--- src/rtl/video_timing_gen.sv ---
// Video timing generator: hsync/vsync/de plus active-pixel coordinates from frame-shadowed timing fields.
// Latency: first frame clock one edge after i_en is sampled high with nonzero hact/vact; all outputs registered.
// Backpressure: none; free-running once started, i_en is only sampled at frame boundaries.
module video_timing_gen #(
    parameter int CW           = 16,
    parameter int SYNC_ACT_LOW = 0
) (
    input  logic          PCLK,
    input  logic          PRSTN,
    input  logic          i_en,
    input  logic [CW-1:0] i_hsw,
    input  logic [CW-1:0] i_hbp,
    input  logic [CW-1:0] i_hact,
    input  logic [CW-1:0] i_hfp,
    input  logic [CW-1:0] i_vsw,
    input  logic [CW-1:0] i_vbp,
    input  logic [CW-1:0] i_vact,
    input  logic [CW-1:0] i_vfp,
    output logic          o_hsync,
    output logic          o_vsync,
    output logic          o_de,
    output logic [CW-1:0] o_x,
    output logic [CW-1:0] o_y,
    output logic          o_line_start,
    output logic          o_frame_start,
    output logic          o_busy
);
    typedef struct packed {
        logic [CW-1:0] hsw, hbp, hact, hfp, vsw, vbp, vact, vfp;
    } timing_t;

    typedef enum logic [2:0] {H_IDLE, H_SYNC, H_BP, H_ACT, H_FP} h_state_t;
    typedef enum logic [2:0] {V_IDLE, V_SYNC, V_BP, V_ACT, V_FP} v_state_t;

    localparam logic SYNC_INACT = (SYNC_ACT_LOW != 0);

    // Horizontal phases wrap; the nearest nonzero phase after p wins. From H_IDLE this is the line's first phase.
    function automatic h_state_t h_after(input h_state_t p, input timing_t t);
        logic [3:0] nz;
        logic [1:0] idx;
        h_state_t   res;
        nz  = {t.hfp != '0, t.hact != '0, t.hbp != '0, t.hsw != '0};
        res = H_ACT;
        for (int k = 4; k >= 1; k--) begin
            idx = 2'(int'(p) - 1 + k);
            if (nz[idx]) res = h_state_t'({1'b0, idx} + 3'd1);
        end
        return res;
    endfunction

    // Vertical phases do not wrap; V_IDLE means the frame is over.
    function automatic v_state_t v_after(input v_state_t p, input timing_t t);
        logic [3:0] nz;
        v_state_t   res;
        nz  = {t.vfp != '0, t.vact != '0, t.vbp != '0, t.vsw != '0};
        res = V_IDLE;
        for (int j = 3; j >= 0; j--) begin
            if (j >= int'(p) && nz[j[1:0]]) res = v_state_t'(3'(j + 1));
        end
        return res;
    endfunction

    function automatic logic [CW-1:0] h_len(input h_state_t p, input timing_t t);
        case (p)
            H_SYNC:  return t.hsw;
            H_BP:    return t.hbp;
            H_ACT:   return t.hact;
            H_FP:    return t.hfp;
            default: return '0;
        endcase
    endfunction

    function automatic logic [CW-1:0] v_len(input v_state_t p, input timing_t t);
        case (p)
            V_SYNC:  return t.vsw;
            V_BP:    return t.vbp;
            V_ACT:   return t.vact;
            V_FP:    return t.vfp;
            default: return '0;
        endcase
    endfunction

    timing_t       sh, sh_n, fields;
    h_state_t      hs, hs_n;
    v_state_t      vs, vs_n;
    logic [CW-1:0] hc, hc_n, vc, vc_n;
    logic          busy, line_end, frame_end, start;
    logic          de_n, line_start_n;
    logic [CW-1:0] x_n, y_n;

    assign fields = '{hsw: i_hsw, hbp: i_hbp, hact: i_hact, hfp: i_hfp,
                      vsw: i_vsw, vbp: i_vbp, vact: i_vact, vfp: i_vfp};
    assign busy   = (hs != H_IDLE);

    always_comb begin
        sh_n      = sh;
        hs_n      = hs;
        hc_n      = hc;
        vs_n      = vs;
        vc_n      = vc;
        start     = 1'b0;
        line_end  = busy && (hc == '0) && (h_after(hs, sh) == h_after(H_IDLE, sh));
        frame_end = line_end && (vc == '0) && (v_after(vs, sh) == V_IDLE);

        if (!busy || frame_end) begin
            if (i_en) begin
                sh_n  = fields;
                start = (i_hact != '0) && (i_vact != '0);
            end
            if (start) begin
                hs_n = h_after(H_IDLE, fields);
                hc_n = h_len(hs_n, fields) - CW'(1);
                vs_n = v_after(V_IDLE, fields);
                vc_n = v_len(vs_n, fields) - CW'(1);
            end else begin
                hs_n = H_IDLE;
                hc_n = '0;
                vs_n = V_IDLE;
                vc_n = '0;
            end
        end else begin
            if (hc == '0) begin
                hs_n = h_after(hs, sh);
                hc_n = h_len(hs_n, sh) - CW'(1);
            end else begin
                hc_n = hc - CW'(1);
            end
            if (line_end) begin
                if (vc == '0) begin
                    vs_n = v_after(vs, sh);
                    vc_n = v_len(vs_n, sh) - CW'(1);
                end else begin
                    vc_n = vc - CW'(1);
                end
            end
        end

        // Coordinates fall out of the down-counters, so no separate x/y state is needed.
        de_n         = (hs_n == H_ACT) && (vs_n == V_ACT);
        x_n          = de_n ? (sh_n.hact - CW'(1) - hc_n) : '0;
        y_n          = (vs_n == V_ACT) ? (sh_n.vact - CW'(1) - vc_n) : '0;
        line_start_n = start || (line_end && !frame_end);
    end

    always_ff @(posedge PCLK or negedge PRSTN) begin
        if (!PRSTN) begin
            sh            <= '0;
            hs            <= H_IDLE;
            hc            <= '0;
            vs            <= V_IDLE;
            vc            <= '0;
            o_hsync       <= SYNC_INACT;
            o_vsync       <= SYNC_INACT;
            o_de          <= 1'b0;
            o_x           <= '0;
            o_y           <= '0;
            o_line_start  <= 1'b0;
            o_frame_start <= 1'b0;
            o_busy        <= 1'b0;
        end else begin
            sh            <= sh_n;
            hs            <= hs_n;
            hc            <= hc_n;
            vs            <= vs_n;
            vc            <= vc_n;
            o_hsync       <= (hs_n == H_SYNC) ^ SYNC_INACT;
            o_vsync       <= (vs_n == V_SYNC) ^ SYNC_INACT;
            o_de          <= de_n;
            o_x           <= x_n;
            o_y           <= y_n;
            o_line_start  <= line_start_n;
            o_frame_start <= start;
            o_busy        <= (hs_n != H_IDLE);
        end
    end
endmodule
--- config.mk ---
export PLATFORM = ihp-sg13g2
export DESIGN_NAME = video_timing_gen
export DESIGN_NICKNAME = d
export VERILOG_FILES = /design/src/rtl/video_timing_gen.sv
export SDC_FILE = /design/constraint.sdc
export NUM_CORES = 1
export LEC_CHECK = 0
export ABC_AREA = 1
export BUFFER_PORTS_ARGS = -buffer_cell sg13g2_buf_2
export CAP_MARGIN = 40
export CORE_MARGIN = 17
export CORE_UTILIZATION = 40
export DETAILED_ROUTE_END_ITERATION = 6
export PLACE_DENSITY = 0.57
export RECOVER_POWER = 100
export SETUP_SLACK_MARGIN = 0.02
export SYNTH_ARGS = -nofsm -noshare
export SYNTH_HDL_FRONTEND = slang
export SYNTH_SLANG_ARGS = --single-unit
--- constraint.sdc ---
create_clock -name PCLK -period 4.6 [get_ports PCLK]
set_clock_uncertainty 0.2 [all_clocks]
set_input_delay 0.92 -clock PCLK [delete_from_list [all_inputs] [get_ports PCLK]]
set_output_delay 0.92 -clock PCLK [all_outputs]
set_load 0.02 [all_outputs]
Yosys cells after proc, flatten, opt, wreduce, memory -nomap -nowiden
Index checks and enable logic that the tools add are counted.
{ "word_totals": {"register_bits": 204, "inputBits": 131} }
{ "op_classes": {"add_sub_neg": 19, "magnitude_cmp": 8, "n_eq_ne": 21, "n_mux": 71, "n_reduce_logical": 37} }
{ "ops": {"columns": ["op", "count"], "rows": [
  ["2-to-1 mux 16 bit", 18],
  ["one-hot mux 16 bit (4 select lines)", 4],
  ["nonzero test 16 bit", 16],
  ["2-to-1 mux 96 bit", 2],
  ["subtractor 16 x 1 -> 16 bit (second input constant)", 8],
  ["2-to-1 mux 3 bit", 36],
  ["zero test 16 bit", 2],
  ["subtractor 16 bit", 2],
  ["== test 3 x 2 -> 1 bit (second input constant)", 10],
  ["== test 3 x 1 -> 1 bit (second input constant)", 6],
  ["adder 2 x 1 -> 3 bit (second input constant)", 4],
  ["== test 3 bit (second input constant)", 4],
  ["< comparator 2 x 3 -> 1 bit (second input constant)", 4],
  ["logical AND 1 bit", 11],
  ["binary-select mux 1 bit (select 2 bit)", 4],
  ["2-to-1 mux 1 bit", 7],
  ["greater-or-equal comparator 1 x 3 -> 1 bit (first input constant)", 2],
  ["greater-or-equal comparator 2 x 3 -> 1 bit (first input constant)", 2],
  ["nonzero test 3 bit", 2],
  ["adder 2 x 1 -> 2 bit (second input constant)", 2],
  ["adder 2 bit (second input constant)", 2],
  ["== test 3 bit", 1],
  ["zero test 3 bit", 1],
  ["zero test 1 bit", 2],
  ["other kinds (3)", 4]
]} }

Longest topological paths before layout
{ "logic_depth": {"ltp_word": 25, "mapped_depth": 42, "ltp_nobuf": 41} }

Least setup slack after synthesis
Ideal clock, no wire load.
{ "synth_path": {"path_kind": "input to register", "startpoint": "in i_hbp[12]", "endpoint": "reg o_x[15]", "arrival_time_ps": 3573, "slack_ps": 709, "cell_stages": 29, "path_buffers": 0, "cell_sequence": "inv_1 -> nand4_1 -> nor4_2 -> nor2_1 -> inv_2 -> nor2_1 -> nor4_2 -> inv_1 -> nor2_1 -> nand2_1 -> nor2_2 -> nand2_1 -> nor2_2 -> nand3_1 -> nor2_2 -> nand2_1 -> nor2_2 -> nand3_1 -> nor2_2 -> xnor2_1 -> and2_1 -> a21o_1 -> nand2b_1 -> nor2b_1 -> nor2b_1 -> nand2_2 -> nand2_1 -> nand2_2 -> nor2b_2"} }
{ "synth_via": {"elab_chain_cells": 14, "word_cells_on_any_way": 21, "cone_classes": "add/sub: 2; eq/ne: 5; mux: 12; reduce/logical: 2"} }
{ "synth_lines": {"columns": ["item", "line_no", "text"], "rows": [
  ["start, declared", "12", "input logic [CW-1:0] i_hbp,"],
  ["nonzero test 16 bit", "42", "nz = {t.hfp != '0, t.hact != '0, t.hbp != '0, t.hsw != '0};"],
  ["2-to-1 mux 3 bit (2 in a row)", "46", "if (nz[idx]) res = h_state_t'({1'b0, idx} + 3'd1);"],
  ["2-to-1 mux 3 bit", "110", "if (start) begin"],
  ["2-to-1 mux 3 bit", "105", "if (!busy || frame_end) begin"],
  ["== test 3 bit (tied with other cells)", "64", "case (p)"],
  ["one-hot mux 16 bit (4 select lines) (*)", "64", null],
  ["2-to-1 mux 16 bit (*)", "110", null],
  ["2-to-1 mux 16 bit (*)", "105", null],
  ["subtractor 16 x 1 -> 16 bit (*)", "112", "hc_n = h_len(hs_n, fields) - CW'(1);"],
  ["2-to-1 mux 16 bit (*)", "110", null],
  ["2-to-1 mux 16 bit (*)", "105", null],
  ["net hc_n[14]", "86", "logic [CW-1:0] hc, hc_n, vc, vc_n;"],
  ["subtractor 16 bit (*)", "140", "x_n = de_n ? (sh_n.hact - CW'(1) - hc_n) : '0;"],
  ["2-to-1 mux 16 bit (*)", "140", null],
  ["net x_n[15]", "89", "logic [CW-1:0] x_n, y_n;"],
  ["end signal, assigned", "169", "o_x <= x_n;"],
  ["end, declared", "22", "output logic [CW-1:0] o_x,"]
]} }
Mark *: on every way through the listed nets, which the timed path passes. The rest lies on a longest branch. The select of a mux whose other input is x is not followed.
A chain may end at the register's enable or synchronous reset.

Final worst setup path
{ "layout_path": {"startpoint": "in i_hfp[7]", "endpoint": "reg o_x[15]"} }
{ "layout_via": {"elab_chain_cells": 16, "word_cells_on_any_way": 23, "cone_classes": "add/sub: 2; eq/ne: 5; mux: 14; reduce/logical: 2"} }
{ "layout_lines": {"columns": ["item", "line_no", "text"], "rows": [
  ["start, declared", "14", "input logic [CW-1:0] i_hfp,"],
  ["nonzero test 16 bit", "42", null],
  ["2-to-1 mux 3 bit (4 in a row)", "46", null],
  ["2-to-1 mux 3 bit", "110", null],
  ["2-to-1 mux 3 bit", "105", null],
  ["== test 3 bit (tied with other cells)", "64", null],
  ["one-hot mux 16 bit (4 select lines) (*)", "64", null],
  ["2-to-1 mux 16 bit (*)", "110", null],
  ["2-to-1 mux 16 bit (*)", "105", null],
  ["subtractor 16 x 1 -> 16 bit (*)", "112", null],
  ["2-to-1 mux 16 bit (*)", "110", null],
  ["2-to-1 mux 16 bit (*)", "105", null],
  ["net hc_n[14]", "86", null],
  ["subtractor 16 bit (*)", "140", null],
  ["2-to-1 mux 16 bit (*)", "140", null],
  ["net x_n[15]", "89", null]
]} }
Marks and branches as above.

==> results.env <==
CLK_LATENCY_NS=0.31
WORST-ENDPOINT-ARRIVAL_NS=4.24
CTS_TREE='built'
SYNTH_CELL_TYPES=34
SYN_AREA_PER_CELL_UM2=14.10
GRT_SETUP_UNREPAIRED='no'
POSTROUTEWIRELENGTH_MM=61.64
GLOBAL_ROUTE_USAGE_SUM_PCT=10.63
DIE_WIDTH_UM=273.3
COUNT_OF_UNRESOLVED_DRC_VIOLATIONS_AFTER_ROUTING=0
GRT_REMAINING_OVERFLOW=0
NUMBER_OF_INSERTED_FILLER_CELLS_IN_THE_FINAL_LAYOUT=3442
TIMING.FINAL.MAX_SLEW_VIOLATIONS=0
FINALHOLDVIOLATIONS=0
FANOUT_VIOLATIONS=0
ANT_NETS=0
DIE_H_UM=273.3
PERIOD_SHARE_PCT=92.41
ROUTE.DETAILED.WL_PER_INST_UM=32.61
CLOCK.FMAX_MHz=235.2
DETAILROUTE.VIA_COUNT=12327
FIN_SETUP_TNS_NS=0
NUM-NETS-FINAL=2020
DRT-VIAS-PER-INSTANCE=6.522
NUMBER_OF_CTS_INSERTED_BUFFERS=31
CRITICAL_PATH.MAX_FANOUT=5
CLK_TRANSITION_REPORTED_PATHS_NS=0.03
DP_HPWL_MM=51.69
WORST-ENDPOINT-REQUIRED_NS=4.59
PLACEABLECOREAREA_MM2=0.05591
DETAIL_ROUTE.FIRST_PASS.ITERATIONS=5
CTS.ROOT.BUFFER_CELL='buf_8'
MAX_CAP_VIOLATIONS=0
GP_CONGESTION=0.5636
DETAILEDROUTE.FIRSTITERATIONVIOLATIONS=788
WORST_PATH_MAX_DELAY_CELL='nor4_1'
OUTCOME='completed'
POSTSYNTHREGISTERBITS=204
FP.DIEAREA_MM2=0.07470
FINAL_SETUP_VIOLATIONS=0
END_KIND='register'
START_UTIL_PCT=40.97
WORST_TRAN_PIN_VALUE_NS=0.5084
GRT_START_MAX_NET_PINS=9
YOSYS_WARNINGS=1
POWER_PER_UNIT_OF_STANDARD_CELL_AREA_mW_PER_MM2=152.5
MIN_PATH_TYPE='register to register'
CTS-ROOT-TO-SINK-BUFFERS=3
SYNTHESIS.NETS=1756
FINAL_CELL_UTILIZATION_OF_THE_CORE_PCT=46.69
HOLDBUFCOUNTCTS=0
POST_ROUTE_MINIMUM_PERIOD_NS=4.251
RELATIVE_AREA_CHANGE_FROM_SYNTHESIS_TO_FINAL_LAYOUT_PCT=13.95
INSERTEDDIODECOUNT=0
TAPCELLCOUNT=0
CLKSINKCOUNT=204
NUM_IO_PINS=169
WORST_IR_DROP_VDD_V=0.003897
DOMINANTREGCELLSYNTH='dfrbpq_1'
POWER_W=0.003980
TIMING.CRITICAL_PATH.SLOWEST_CELL_DELAY_NS=0.21
CRIT_TYPE='input port to register'
FIRST_GLOBAL_VIAS=12273
CP-START-KIND='input port'
SYNTH_SEQ_AREA_SHARE_PCT=43.63
SYN_INST=1625
NETLIST_AREA_MM2=0.02291
CTS_MAX_LEVEL=2
PLACEMENT_ROWS=62
DRIVE_GT1_SHARE_PCT=14.76
POWER.LEAKAGE_nW=1986
ANTENNA_FOUND_INITIAL=0
GLOBAL_ROUTE_WIRE_LENGTH_BEFORE_REPAIR_MM=90.37
TIMING.MAX_SLEW.REL_SLACK_PCT=79.73
PORT-BUFFER-COUNT=168
## state kept, by name, indices dropped and copies added (netlist names)
name	cells
sh	128
o_busy	1
o_frame_start	1
o_x	16
o_hsync	1
vs	3
hc	16
o_de	1
vc	16
o_line_start	1
o_vsync	1
o_y	16
hs	3
## what timing repair did
| action | CTS | global route |
|---|---|---|
| resized for setup | 0 | 1 |
| setup buffers | 0 | 3 |
| setup endpoints to repair | 0 | 12 |
## worst max-delay path: cells and delay by family
kind                   cells  cell delay [ns]
buffers and inverters      2             0.14
AO/OA/AOI/OAI              2             0.27
AND/OR/NAND/NOR           25             2.84
XOR/XNOR                   1             0.08
## cell type report
class,instances,area (um2),area share (%)
clock buffer,33,1388,5.317
clock inverter,1,10.89,0.04170
inverter,163,907.2,3.475
multi-input combinational,1198,11460,43.89
sequential,204,9994,38.28
timing repair buffer,291,2348,8.994
## cells in the mapped netlist, types with 16 or more instances
library cell	n	share of area (%)
nand2_1	259	8.2
dfrbpq_1	204	44
o21ai_1	156	6.2
inv_1	154	3.7
nor2_1	103	3.3
a21oi_1	99	3.9
nand3_1	89	3.5
nand2b_1	67	2.7
nor2_2	55	2.6
nor2b_1	47	1.9
buf_1	40	1.3
mux2_1	39	3.1
nand2_2	39	1.9
nor4_1	35	1.7
a221oi_1	33	2.1
a22oi_1	29	1.4
nand4_1	26	1.2
xnor2_1	26	1.6
nor3_1	21	0.83
xor2_1	16	1.0
## logic make-up (layout without fill, tap and decap cells)
group	count (synthesis)	in the layout	synth area share, %
buf+inv	223	488	6.257
xor+xnor	42	42	2.661
simple gates	792	792	30.34
mux	39	39	3.089
flops	204	204	43.63
compound gates	325	325	14.02
## routing by layer
layer | track usage (%) | wire length, um
Metal4 | 0.8271 | 4002
Metal3 | 15.38 | 25080
Metal5 | 0 | 109
Metal2 | 27.61 | 32450
## through the flow
step,cell area [um2],worst slack (ns),instances,hold slack (ns)
6_report,26100,0.3491,1890,0.08968
4_1_cts,26180,0.1892,1887,0.09030
3_5_place_dp,24780,0.09477,1853,0.08188
3_3_place_gp,24780,0.2004,1853,0.08186
5_1_grt,26100,0.02986,1890,0.1048
2_1_floorplan,22910,0.7094,1625,0.06788
## path summary, 6_finish.rpt
| path | end | slack (ns) | cells after the start | from |
|---|---|---|---|---|
| setup reg to reg | o_x[15]$_DFF_PN0_ | 0.46 | 38 | sh[119]$_DFFE_PN0P_ |
| min in group asynchronous | vc[15]$_DFF_PN0_ | 0.82 | 1 | PRSTN |
| hold / removal | sh[8]$_DFFE_PN0P_ | 0.09 | 2 | sh[8]$_DFFE_PN0P_ |
| hold reg to reg | sh[8]$_DFFE_PN0P_ | 0.09 | 2 | sh[8]$_DFFE_PN0P_ |
| max in group asynchronous | sh[34]$_DFFE_PN0P_ | 2.32 | 5 | PRSTN |
| setup / recovery | o_x[15]$_DFF_PN0_ | 0.35 | 30 | i_hfp[7] |
## power breakdown
group          switching, W  internal, W
logic             0.0000937    0.0000466
registers                 0      0.00233
clock network      0.000542     0.000961
## layout by cell type (no fill, tap or decap), types with 4 or more instances in the layout
cell      synthesis  layout
a22oi_1          29      29
dfrbpq_1        204     204
xor2_1           16      16
nor2b_2          11      11
o21ai_1         156     156
or2_1             4       4
a21oi_1          99      99
buf_8             3       5
and2_1           15      15
and3_1            9       9
nor2b_1          47      47
buf_1            40     161
buf_16            0      28
nand2_2          39      35
inv_2             8       8
nand4_1          26      26
nand3_1          89      89
nand2b_2          4       4
a21o_1            6       6
inv_1           154     154
xnor2_1          26      26
nor2_1          103     106
buf_2            15     130
nor3_1           21      21
nor2_2           55      52
nand2_1         259     263
mux2_1           39      39
nor4_1           35      35
nand3b_1          6       6
nand2b_1         67      67
a221oi_1         33      33
No activity file was read; power rests on OpenSTA's default activity.
